### src/rtl/sipo_pkg.sv
// Shared definitions for the serial-in, parallel-out receiver: state encoding,
// default word width and the bit-counter width helper.
package sipo_pkg;

    typedef enum logic [0:0] {
        ST_IDLE  = 1'b0,
        ST_SHIFT = 1'b1
    } sipo_state_t;

    localparam int DEF_WIDTH = 7;

    // Enough bits to index positions 0..width-1, never narrower than one bit.
    function automatic int cnt_width(input int width);
        return (width <= 2) ? 1 : $clog2(width);
    endfunction

endpackage

### src/rtl/sipo7_rx_if.sv
// Serial link plus parallel word output of the receiver; master drives the
// serial side, slave is the receiver.
interface sipo7_rx_if import sipo_pkg::*; #(
    parameter int WIDTH = DEF_WIDTH
) ();

    logic             din;
    logic             bit_en;
    logic             start;
    logic [WIDTH-1:0] dataout;
    logic             data_valid;
    logic             busy;
    logic             abort;

    modport master (
        output din,
        output bit_en,
        output start,
        input  dataout,
        input  data_valid,
        input  busy,
        input  abort
    );

    modport slave (
        input  din,
        input  bit_en,
        input  start,
        output dataout,
        output data_valid,
        output busy,
        output abort
    );

endinterface

### src/rtl/sipo_bitcnt.sv
// Bit-position counter for the receiver: clear, load-to-1 and increment,
// with a terminal-count flag when sitting on the last bit position.
module sipo_bitcnt import sipo_pkg::*; #(
    parameter  int WIDTH = DEF_WIDTH,
    localparam int CW    = cnt_width(WIDTH)
) (
    input  logic          clk,
    input  logic          rst,
    input  logic          clr,
    input  logic          load1,
    input  logic          en,
    output logic [CW-1:0] cnt,
    output logic          tc
);

    localparam logic [CW-1:0] LAST = CW'(WIDTH - 1);

    logic [CW-1:0] cnt_reg;
    logic [CW-1:0] cnt_next;

    // Clear beats load beats increment.
    always_comb begin
        cnt_next = cnt_reg;
        if (clr) begin
            cnt_next = '0;
        end else if (load1) begin
            cnt_next = CW'(1);
        end else if (en) begin
            cnt_next = cnt_reg + CW'(1);
        end
    end

    always_ff @(posedge clk) begin
        if (!rst) begin
            cnt_reg <= '0;
        end else begin
            cnt_reg <= cnt_next;
        end
    end

    assign cnt = cnt_reg;
    assign tc  = (cnt_reg == LAST);

endmodule

### src/rtl/sipo7_rx.sv
// Serial-in, parallel-out receiver: frames words with a start marker, assembles
// WIDTH bits and presents the word with a one-cycle valid strobe.
module sipo7_rx import sipo_pkg::*; #(
    parameter int WIDTH     = DEF_WIDTH,
    parameter bit LSB_FIRST = 1'b1
) (
    input  logic       clk,
    input  logic       rst,
    sipo7_rx_if.slave  bus
);

    localparam int CW = cnt_width(WIDTH);

    sipo_state_t      state_reg;
    sipo_state_t      state_next;
    logic [CW-1:0]    cnt;
    logic             tc;
    logic             cnt_clr;
    logic             cnt_load;
    logic             cnt_en;
    logic             ctl_first;
    logic             ctl_store;
    logic             ctl_done;
    logic             ctl_abort;
    logic [WIDTH-1:0] shift_reg;
    logic [WIDTH-1:0] dataout_reg;
    logic             valid_reg;
    logic             abort_reg;
    logic [WIDTH-1:0] first_mask;
    logic [WIDTH-1:0] wr_mask;
    logic [WIDTH-1:0] first_word;
    logic [WIDTH-1:0] merged_word;

    sipo_bitcnt #(
        .WIDTH (WIDTH)
    ) u_bitcnt (
        .clk   (clk),
        .rst   (rst),
        .clr   (cnt_clr),
        .load1 (cnt_load),
        .en    (cnt_en),
        .cnt   (cnt),
        .tc    (tc)
    );

    // Bit 0 of a frame lands at the low end, or the high end when mirrored;
    // later bits land at position cnt, mirrored the same way.
    genvar gi;
    generate
        for (gi = 0; gi < WIDTH; gi++) begin : g_mask
            assign first_mask[gi] = (LSB_FIRST != 1'b0) ? (gi == 0) : (gi == WIDTH - 1);
            assign wr_mask[gi]    = (cnt == CW'((LSB_FIRST != 1'b0) ? gi : (WIDTH - 1 - gi)));
        end
    endgenerate

    // A new frame starts from an all-zero word so stale bits never leak.
    assign first_word  = first_mask & {WIDTH{bus.din}};
    assign merged_word = shift_reg | (wr_mask & {WIDTH{bus.din}});

    always_ff @(posedge clk) begin
        if (!rst) begin
            state_reg <= ST_IDLE;
        end else begin
            state_reg <= state_next;
        end
    end

    always_comb begin
        state_next = state_reg;
        case (state_reg)
            ST_IDLE: begin
                if (bus.bit_en && bus.start) begin
                    state_next = ST_SHIFT;
                end
            end
            ST_SHIFT: begin
                if (bus.bit_en && !bus.start && tc) begin
                    state_next = ST_IDLE;
                end
            end
            default: state_next = ST_IDLE;
        endcase
    end

    // A start inside a frame wins over everything, including the last bit.
    always_comb begin
        ctl_first = 1'b0;
        ctl_store = 1'b0;
        ctl_done  = 1'b0;
        ctl_abort = 1'b0;
        cnt_clr   = 1'b0;
        cnt_load  = 1'b0;
        cnt_en    = 1'b0;
        case (state_reg)
            ST_IDLE: begin
                if (bus.bit_en && bus.start) begin
                    ctl_first = 1'b1;
                    cnt_load  = 1'b1;
                end
            end
            ST_SHIFT: begin
                if (bus.bit_en) begin
                    if (bus.start) begin
                        ctl_first = 1'b1;
                        ctl_abort = 1'b1;
                        cnt_load  = 1'b1;
                    end else if (tc) begin
                        ctl_done = 1'b1;
                        cnt_clr  = 1'b1;
                    end else begin
                        ctl_store = 1'b1;
                        cnt_en    = 1'b1;
                    end
                end
            end
            default: cnt_clr = 1'b1;
        endcase
    end

    always_ff @(posedge clk) begin
        if (!rst) begin
            shift_reg   <= '0;
            dataout_reg <= '0;
            valid_reg   <= 1'b0;
            abort_reg   <= 1'b0;
        end else begin
            valid_reg <= ctl_done;
            abort_reg <= ctl_abort;
            if (ctl_first) begin
                shift_reg <= first_word;
            end else if (ctl_store) begin
                shift_reg <= merged_word;
            end else if (ctl_done) begin
                shift_reg   <= '0;
                dataout_reg <= merged_word;
            end
        end
    end

    assign bus.dataout    = dataout_reg;
    assign bus.data_valid = valid_reg;
    assign bus.abort      = abort_reg;
    assign bus.busy       = (state_reg == ST_SHIFT);

endmodule

### src/flat_wrapper.sv
// flat-port wrapper written by rule: the top's interface ports become plain ports
module sipo7_rx_flat import sipo_pkg::*;
#(
    parameter int WIDTH     = DEF_WIDTH,
    parameter bit LSB_FIRST = 1'b1
)
  (clk, rst, bus_din, bus_bit_en, bus_start, bus_dataout, bus_data_valid, bus_busy, bus_abort);
  sipo7_rx_if #(.WIDTH(WIDTH)) bus_i ();
  input  logic clk;
  input  logic rst;
  input wire logic [$bits(bus_i.din)-1:0] bus_din;
  input wire logic [$bits(bus_i.bit_en)-1:0] bus_bit_en;
  input wire logic [$bits(bus_i.start)-1:0] bus_start;
  output wire logic [$bits(bus_i.dataout)-1:0] bus_dataout;
  output wire logic [$bits(bus_i.data_valid)-1:0] bus_data_valid;
  output wire logic [$bits(bus_i.busy)-1:0] bus_busy;
  output wire logic [$bits(bus_i.abort)-1:0] bus_abort;
  assign bus_i.din = bus_din;
  assign bus_i.bit_en = bus_bit_en;
  assign bus_i.start = bus_start;
  assign bus_dataout = bus_i.dataout;
  assign bus_data_valid = bus_i.data_valid;
  assign bus_busy = bus_i.busy;
  assign bus_abort = bus_i.abort;
  sipo7_rx #(.WIDTH(WIDTH), .LSB_FIRST(LSB_FIRST)) u_core (.clk(clk), .rst(rst), .bus(bus_i));
endmodule
### config.mk
export PLATFORM = asap7
export DESIGN_NAME = sipo7_rx_flat
export DESIGN_NICKNAME = d
export VERILOG_FILES = /design/src/rtl/sipo_pkg.sv /design/src/rtl/sipo7_rx_if.sv /design/src/rtl/sipo_bitcnt.sv /design/src/rtl/sipo7_rx.sv /design/src/flat_wrapper.sv
export SDC_FILE = /design/constraint.sdc
export NUM_CORES = 1
export LEC_CHECK = 0
export ABC_AREA = 1
export BUFFER_PORTS_ARGS = -buffer_cell BUFx2_ASAP7_75t_R
export CORE_MARGIN = 1.5
export CORE_UTILIZATION = 37
export CORNER = TC
export DETAILED_ROUTE_END_ITERATION = 7
export PLACE_DENSITY = 0.58
export SYNTH_ARGS = -nofsm -noshare
export SYNTH_HDL_FRONTEND = slang
export SYNTH_SLANG_ARGS = --single-unit
### constraint.sdc
# times in ps, capacitances in fF
create_clock -name clk -period 480 [get_ports clk]
set_clock_uncertainty 5 [all_clocks]
set_input_delay 24 -clock clk [delete_from_list [all_inputs] [get_ports clk]]
set_output_delay 24 -clock clk [all_outputs]
set_load 2 [all_outputs]
* Yosys cells after proc, flatten, opt, wreduce, memory -nomap -nowiden
Index checks and enable logic that the tools add are counted.
** Operators by class
- Reductions and logical operators :: 11
- Mux-type cells :: 19
- Add/sub/neg operators :: 1
- Bitwise gates (word level) :: 6
- Equal/unequal tests :: 6
** Operator list (number)
- 7-bit two-way mux :: 3
- 1-bit two-way mux :: 14
- 3-bit == test, second input constant :: 3
- 7-bit bitwise AND :: 1
- 7-bit bitwise OR :: 1
- 3-bit by 2-bit == test with 1-bit output, second input constant :: 2
- 1-bit NOT :: 4
- 1-bit one-hot mux with 2 select lines :: 2
- 3-bit by 1-bit adder with 3-bit output, second input constant :: 1
- 3-bit by 1-bit == test with 1-bit output, second input constant :: 1
- 1-bit logical AND :: 3
- 3-bit zero test :: 1
- 3-bit AND reduction :: 1
- 3-bit nonzero test :: 1
- 3-bit OR reduction :: 1
- 2-bit AND reduction :: 1
- 2-bit nonzero test :: 1
- 2-bit OR reduction :: 1
- 1-bit zero test :: 1
** Word-level totals
- Bits of input ports :: 5
- Logic and storage cells :: 50
- Flip-flop bits (word level) :: 20
- Output and inout port bits :: 10

* Logic depth before layout (Yosys ltp)
Gate-level depths: netlist (run 1).
- Depth in word-level cells :: 8
- Mapped depth :: 7
- Mapped depth without buffers :: 6

* Modules after synthesis
A second synthesis (run 1) with hierarchy kept.
** Second synthesis, totals
- Cells, all modules :: 131
- Area total of the unflattened synthesis :: 16.257 um^2
** By module, submodules not included
- sipo7_rx :: times used 1, cells each 109, area an instance 13.545 um^2, sequential area each 4.957 um^2
- sipo_bitcnt :: times used 1, cells each 22, area an instance 2.712 um^2, sequential area each 0.875 um^2

* Least setup slack after synthesis (run 1)
OpenSTA, ideal clock, no wires.
- Path kind :: register to register
- From :: register u_core.u_bitcnt.cnt_reg[1] (netlist: u_core.u_bitcnt.cnt[1])
- To :: register u_core.shift_reg[4]
- Setup slack :: 270.9 ps
- Cell stages (with the launch flop) :: 8
- Setup time :: 20.8 ps
- Arrival :: 183.3 ps
- Clock period less this slack :: 209.1 ps
- Data required time :: 454.2 ps
- Cells stage by stage :: DFFHQNx1 BUFx6f INVx4 NAND2x2 NOR2x2 AO21x1 BUFx6f AOI21x1
** On the way
- Word-level cells in the longest chain between the ends :: 7
** Ends and longest elaborated chain
- from (decl) :: RTL line sipo_bitcnt.sv:18 : logic [CW-1:0] cnt_reg;
- from (signal assigned) :: RTL line sipo_bitcnt.sv:37 : cnt_reg <= cnt_next;
- 3-bit == test :: RTL line sipo_bitcnt.sv:42 : assign tc = (cnt_reg == LAST);
- 1-bit two-way mux :: RTL line sipo7_rx.sv:107 : end else if (tc) begin
- 1-bit two-way mux :: RTL line sipo7_rx.sv:103 : if (bus.start) begin
- 1-bit two-way mux :: RTL line sipo7_rx.sv:102 : if (bus.bit_en) begin
- 1-bit two-way mux :: RTL line sipo7_rx.sv:94 : case (state_reg)
- 7-bit two-way mux :: RTL line sipo7_rx.sv:131 : end else if (ctl_store) begin
- 7-bit two-way mux :: RTL line sipo7_rx.sv:129 : if (ctl_first) begin
- to (signal assigned) :: RTL line sipo7_rx.sv:130 : shift_reg <= first_word;
- to (signal assigned) :: RTL line sipo7_rx.sv:132 : shift_reg <= merged_word;
- to (decl) :: RTL line sipo7_rx.sv:25 : logic [WIDTH-1:0] shift_reg;
Several ways; a longest one is shown, not always the timed one.
A chain may end at the register's enable or synchronous reset.

* Worst setup path in the final report (run 1)
- From :: register u_core.u_bitcnt.cnt_reg[0] (netlist: u_core.u_bitcnt.cnt[0])
- To :: register u_core.u_bitcnt.cnt_reg[1] (netlist: u_core.u_bitcnt.cnt[1])
** On the way
- Word-level cells in the longest chain between the ends :: 6
** Ends and longest elaborated chain (RTL line)
- 3-bit == test :: sipo_bitcnt.sv:42
- 1-bit two-way mux :: sipo7_rx.sv:107
- 1-bit two-way mux :: sipo7_rx.sv:103
- 1-bit two-way mux :: sipo7_rx.sv:102
- 1-bit two-way mux :: sipo7_rx.sv:94
- 3-bit OR reduction (no source line)
Several ways; a longest one is shown, not always the timed one.

==> results of run 1 <==
## power groups by stage
| stage | logic [mW] | registers [mW] | clock network [mW] |
|---|---|---|---|
| floorplan | 0.00789 | 0.0522 | 0 |
| global placement | 0.00844 | 0.0528 | 0 |
| detailed placement | 0.00846 | 0.0528 | 0 |
| CTS | 0.00861 | 0.0505 | 0.0262 |
| global route | 0.00905 | 0.0506 | 0.0277 |
| finish | 0.00851 | 0.0505 | 0.0256 |
## worst max-delay path: cells and delay by family, from the launching register on
kind | cells | cell delay, ps
simple gates | 2 | 64
flops | 1 | 87
compound gates | 2 | 84
## layer usage
metal  vias to the layer above  global-route usage [%]  wire (µm)
M1                         414                       -          -
M2                         504                    8.42        105
M3                          32                    6.84        107
M4                          12                    1.25         12
M5                           0                    1.25          9
M6                           0                       0          0
M7                           -                       0          0
## synthesized netlist by cell type (all sizes together)
| cell | instances |
|---|---|
| NOR2 | 13 |
| XOR2 | 1 |
| NOR3 | 1 |
| NAND3 | 3 |
| AND3 | 2 |
| BUF | 4 |
| OAI21 | 6 |
| OA21 | 3 |
| AO21 | 10 |
| DFFHQN | 20 |
| NAND2 | 24 |
| AND2 | 1 |
| AOI21 | 14 |
| INV | 22 |
## cell type report
cell class / count / share of cell area [%]
inverter: 22 / 5.81
sequential: 20 / 33.2
tap: 46 / 7.64
timing repair buffer: 15 / 6.23
clock buffer: 4 / 1.91
multi-input combinational: 78 / 45.2
## logic make-up after synthesis
family / Yosys count / share of synthesized area (%)
simple gates: 44 / 27.9
compound gates: 33 / 23.0
buf+inv: 26 / 9.84
flops: 20 / 38.2
xor+xnor: 1 / 1.05
## path summary, 6_finish.rpt
kind,start,end,slack (ps),depth (start not counted)
setup / recovery,u_core.u_bitcnt.cnt[0],u_core.u_bitcnt.cnt[1],224,4
hold / removal,rst,u_core.bus.data_valid,9,3
setup reg to reg,u_core.u_bitcnt.cnt[0],u_core.u_bitcnt.cnt[1],224,4
hold reg to reg,u_core.shift_reg[5],u_core.shift_reg[5],50,1
==> impl_metrics.json, run 1 <==
{
  "gr-usage-all-layers_pct": 3.66,
  "cts.root.buffer_cell": "BUFx2_ASAP7_75t_R",
  "fin_setup_tns_ps": 0,
  "sw_share_pct": 26.2,
  "total_net_switching_power_mw": 0.0222,
  "crit_path_cell_trace": "NAND2x2, NOR2x2, AO21x1, AOI21x1",
  "synth_area_leader_cell": "DFFHQNx1_ASAP7_75t_R",
  "cts_resized": 0,
  "min_period_ps": 256,
  "drv_cap": 0,
  "worst_ep_required_time_ps": 507,
  "clock_tree.htree_level_count": 1,
  "post_synth_instance_area_um2": 15.3,
  "final-seq-area_um2": 5.83,
  "report.final.slew_viol_count": 0,
  "p_clk_share_pct": 30.2,
  "power_frac_seq_pct": 59.7,
  "fin_util_pct": 44.4,
  "yosysWarningCount": 1,
  "ir_drop_v": 0.00131,
  "critPathSlowestCell": "DFFHQNx1_ASAP7_75t_R",
  "numPlacedInstances": 180,
  "holdBufCountCts": 1,
  "power_leakage_nw": 14.3,
  "layoutNonFillerInstCount": 185,
  "timing.final.crit_share_pct": 53.4,
  "fill_cells": 215,
  "totalWireLength_um": 235,
  "worstSetupPathType": "reg2reg",
  "vias": 962,
  "dp_worst_setup_slack_ps": 226,
  "final_antenna_net_count": 0,
  "fmax_ghz": 3.90,
  "synth_nets": 129,
  "cts_tree": "built",
  "clkTransAtPathRegs_ps": 36,
  "global_route.overflow_total": 0,
  "ys_top_cells_by_area": "DFFHQNx1_ASAP7_75t_R, NAND2x1_ASAP7_75t_R, AOI21x1_ASAP7_75t_R",
  "synth-seq-cells": 20,
  "most-common-layout-cells": "NAND2x1_ASAP7_75t_R, INVx1_ASAP7_75t_R, DFFHQNx1_ASAP7_75t_R, BUFx2_ASAP7_75t_R, AOI21x1_ASAP7_75t_R",
  "num_rows": 23,
  "power_frac_comb_pct": 10.1,
  "globalplace.congestion": 0.459,
  "rsz0062_at_grt": "false",
  "grt_pass1_wl_um": 414,
  "status": "finished, final reports clean",
  "route.detailed.vias_per_inst": 5.20,
  "share_of_synthesized_area_occupied_by_flip_flops_and_latches_pct": 38.2,
  "total_core_area_um2": 39.6,
  "maximum_net_fanout_on_the_critical_path": 10,
  "detailedRoute.firstPassIterationCount": 3,
  "floorplan.die_area_um2": 88.8,
  "clock_latency_ps": 47,
  "ys_types": 20,
  "number_of_cts_inserted_buffers": 3,
  "multi_input_area_um2": 7.93,
  "die_w_um": 9.42,
  "timing.hold.ws_ps": 8.96,
  "commonest_non_fill_non_tap_cell_in_the_layout": "NAND2x1_ASAP7_75t_R",
  "post_cts_repair_setup_buffers": 0,
  "finalHoldViolCount": 0,
  "design.portCount": 15,
  "area.growth.synth_to_final_pct": 15.0,
  "longest_clk_path_bufs": 2,
  "worst_hold_path_type": "in2reg",
  "critical_path.startpoint_type": "flop",
  "hpwl_um": 189,
  "grt_start_max_net_pins": 17,
  "dpl-instance-area_um2": 17.1,
  "share_of_final_layout_standard_cells_stronger_than_drive_strength_1_pct": 20.1,
  "synthDominantCellAreaShare_pct": 38.2,
  "final_nets": 145,
  "number_of_global_route_vias_before_repair": 916,
  "slowest_stage_delay_on_critical_path_ps": 87,
  "buffer_ports.inserted": 14,
  "totalPowerFinal_mw": 0.0846,
  "diodes": 0,
  "relSlewSlack_pct": 59.6,
  "cp_data_arrival_time_ps": 283,
  "remaining_drc_errors": 0,
  "tritoncts_num_sinks": 20,
  "power_per_cell_area_nw_per_um2": 4820,
  "avgRoutedWirePerCell_um": 1.27,
  "initial_utilization_pct": 38.6,
  "post-route-worst-setup-slack_ps": 224,
  "worstMarginPinSlew_ps": 129,
  "synth_cells": 124,
  "critical_path_endpoint_category": "flop",
  "finalSetupViolations": 0,
  "final_design_area_no_fill_um2": 17.6,
  "power_report.internal_total_mw": 0.0624,
  "y_dimension_of_the_die_um": 9.42,
  "drt_first_iter_violations": 4,
  "synthesis.area_per_instance_um2": 0.123
}
No activity file was read; power rests on OpenSTA's default activity.
==> run 2: changes to the inputs <==
--- a/config.mk
+++ b/config.mk
@@ -11,7 +11,7 @@
 export CORE_UTILIZATION = 37
 export CORNER = TC
 export DETAILED_ROUTE_END_ITERATION = 7
-export PLACE_DENSITY = 0.58
+export PLACE_DENSITY = 0.6
 export SYNTH_ARGS = -nofsm -noshare
 export SYNTH_HDL_FRONTEND = slang
 export SYNTH_SLANG_ARGS = --single-unit
==> constraint.sdc (replaced) <==
# times in ps, capacitances in fF
create_clock -name clk -period 225 [get_ports clk]
set_clock_uncertainty 5 [all_clocks]
set_input_delay 11.25 -clock clk [delete_from_list [all_inputs] [get_ports clk]]
set_output_delay 11.25 -clock clk [all_outputs]
set_load 2 [all_outputs]
==> run 2 against run 1 <==
Against the previous run: via count rose by 2.6%; critical endpoint is now u_core.u_bitcnt.cnt[0]; first-iteration DRC count rose to 5.8 times the previous value; critical path type unchanged; design area rose by 4.2%.
==> impl_metrics.json, run 2 (synthesis results as in run 1) <==
{
  "min_period_ps": 211,
  "most-common-layout-cells": "NAND2x1_ASAP7_75t_R, INVx1_ASAP7_75t_R, DFFHQNx1_ASAP7_75t_R, BUFx2_ASAP7_75t_R, AOI21x1_ASAP7_75t_R",
  "clock_tree.htree_level_count": 1,
  "power_frac_seq_pct": 62.0,
  "gr-usage-all-layers_pct": 3.60,
  "total_core_area_um2": 39.6,
  "worstMarginPinSlew_ps": 59.9,
  "diodes": 0,
  "remaining_drc_errors": 0,
  "finalSetupViolations": 0,
  "cts.root.buffer_cell": "BUFx2_ASAP7_75t_R",
  "rsz0062_at_grt": "false",
  "power_leakage_nw": 15.7,
  "totalWireLength_um": 241,
  "wl_m3_um": 111,
  "critPathSlowestCell": "DFFHQNx1_ASAP7_75t_R",
  "number_of_global_route_vias_before_repair": 991,
  "avgRoutedWirePerCell_um": 1.25,
  "grt_start_max_net_pins": 11,
  "finalHoldViolCount": 0,
  "final_nets": 154,
  "grt_pass1_wl_um": 418,
  "num_rows": 23,
  "post-route-worst-setup-slack_ps": 14.5,
  "power_report.internal_total_mw": 0.127,
  "design.portCount": 15,
  "power_frac_comb_pct": 12.3,
  "number_of_cts_inserted_buffers": 3,
  "die_w_um": 9.42,
  "critical_path_endpoint_category": "flop",
  "routed-wl-m4_um": 12,
  "worst_ep_required_time_ps": 257,
  "multi_input_area_um2": 8.00,
  "y_dimension_of_the_die_um": 9.42,
  "vias": 987,
  "clock_latency_ps": 46,
  "longest_clk_path_bufs": 2,
  "crit_top_cell": "AOI21x1_ASAP7_75t_R",
  "fin_util_pct": 46.2,
  "dp_worst_setup_slack_ps": 10.9,
  "worst_hold_path_type": "in2reg",
  "post_cts_repair_setup_buffers": 0,
  "p_clk_share_pct": 25.7,
  "fmax_ghz": 4.75,
  "power_per_cell_area_nw_per_um2": 9460,
  "globalplace.congestion": 0.460,
  "final-seq-area_um2": 5.83,
  "total_net_switching_power_mw": 0.0456,
  "fin_setup_tns_ps": 0,
  "fill_cells": 215,
  "relSlewSlack_pct": 81.3,
  "floorplan.die_area_um2": 88.8,
  "share_of_final_layout_standard_cells_stronger_than_drive_strength_1_pct": 25.9,
  "worstSetupPathType": "reg2reg",
  "crit_path_cell_trace": "NAND2x2, NOR2x2, BUFx3, AOI21x1, INVx1, AOI21x1",
  "report.final.slew_viol_count": 0,
  "initial_utilization_pct": 38.6,
  "maximum_net_fanout_on_the_critical_path": 8,
  "drv_cap": 0,
  "tritoncts_num_sinks": 20,
  "buffer_ports.inserted": 14,
  "cts_tree": "built",
  "hpwl_um": 203,
  "wl_m2_um": 107,
  "slowest_stage_delay_on_critical_path_ps": 72,
  "cp_data_arrival_time_ps": 242,
  "crit_family": "flip-flops",
  "commonest_non_fill_non_tap_cell_in_the_layout": "NAND2x1_ASAP7_75t_R",
  "global_route.overflow_total": 0,
  "detailedRoute.firstPassIterationCount": 2,
  "status": "finished, final reports clean",
  "area.growth.synth_to_final_pct": 19.8,
  "clkTransAtPathRegs_ps": 33,
  "drt_first_iter_violations": 23,
  "sw_share_pct": 26.4,
  "timing.final.crit_share_pct": 93.6,
  "route.detailed.vias_per_inst": 5.11,
  "ir_drop_v": 0.00233,
  "final_antenna_net_count": 0,
  "critical_path.startpoint_type": "flop",
  "critical_path_buf_inv_count": 2
}
[run 2: cell count changes in the layout (fill, tap and decap cells not counted), sizes merged]
| cell | delta |
|---|---|
| BUF | +8 |
[run 2: routing by layer]
layer / up-vias / share of wire (%) / track usage (%)
M7: - / 0 / 0
M6: 0 / 0 / 0
M5: 0 / 3.7 / 1.44
M4: 13 / 5.0 / 1.20
M3: 31 / 46 / 6.88
M2: 512 / 44 / 8.00
M1: 431 / - / -
[run 2: final cells by class]
| cell class | count | area share (%) |
|---|---|---|
| flip-flops and latches | 20 | 31.9 |
| clock buffers | 3 | 1.20 |
| well taps | 46 | 7.34 |
| repair buffers | 24 | 10.2 |
| inverters | 22 | 5.58 |
| multi-input cells | 78 | 43.8 |
[run 2: repair_timing]
item	4_1_cts	5_1_grt
endpoints found under the hold margin	3	0
endpoints found under the setup margin	0	5
hold buffers	2	0
resized for setup	0	2
[run 2: worst paths after layout]
path	start	depth (start not counted)	end	slack, ps
min reg2reg	u_core.shift_reg[4]	1	u_core.shift_reg[4]	50
max reg2reg	u_core.u_bitcnt.cnt[0]	6	u_core.u_bitcnt.cnt[0]	14
min	rst	4	u_core.bus.dataout[6]	3
max	u_core.u_bitcnt.cnt[0]	6	u_core.u_bitcnt.cnt[0]	14
[run 2: worst register-to-register path, delay by kind of cell (launching register included)]
kind | cells | stage delay (ps)
compound gates | 2 | 35
buf+inv | 2 | 44
simple gates | 2 | 45
flops | 1 | 72
[run 2: through the flow]
| stage | instances | total power [mW] | cell area, µm² | hold WS, ps |
|---|---|---|---|---|
| 2_1_floorplan | 124 | 0.128 | 15.3 | 8.82 |
| 3_3_place_gp | 188 | 0.133 | 17.8 | 37.2 |
| 3_5_place_dp | 188 | 0.133 | 17.8 | 37.1 |
| 4_1_cts | 193 | 0.174 | 18.2 | 1.71 |
| 5_1_grt | 193 | 0.178 | 18.3 | 1.65 |
| 6_report | 193 | 0.173 | 18.3 | 2.81 |
[run 2: power groups by stage]
stage | registers [mW] | clock network, mW | logic [mW]
5_1_grt | 0.107 | 0.0487 | 0.0224
3_5_place_dp | 0.112 | 0 | 0.0208
6_report | 0.107 | 0.0444 | 0.0213
4_1_cts | 0.107 | 0.0457 | 0.0214
3_3_place_gp | 0.112 | 0 | 0.0207
2_1_floorplan | 0.111 | 0 | 0.0168
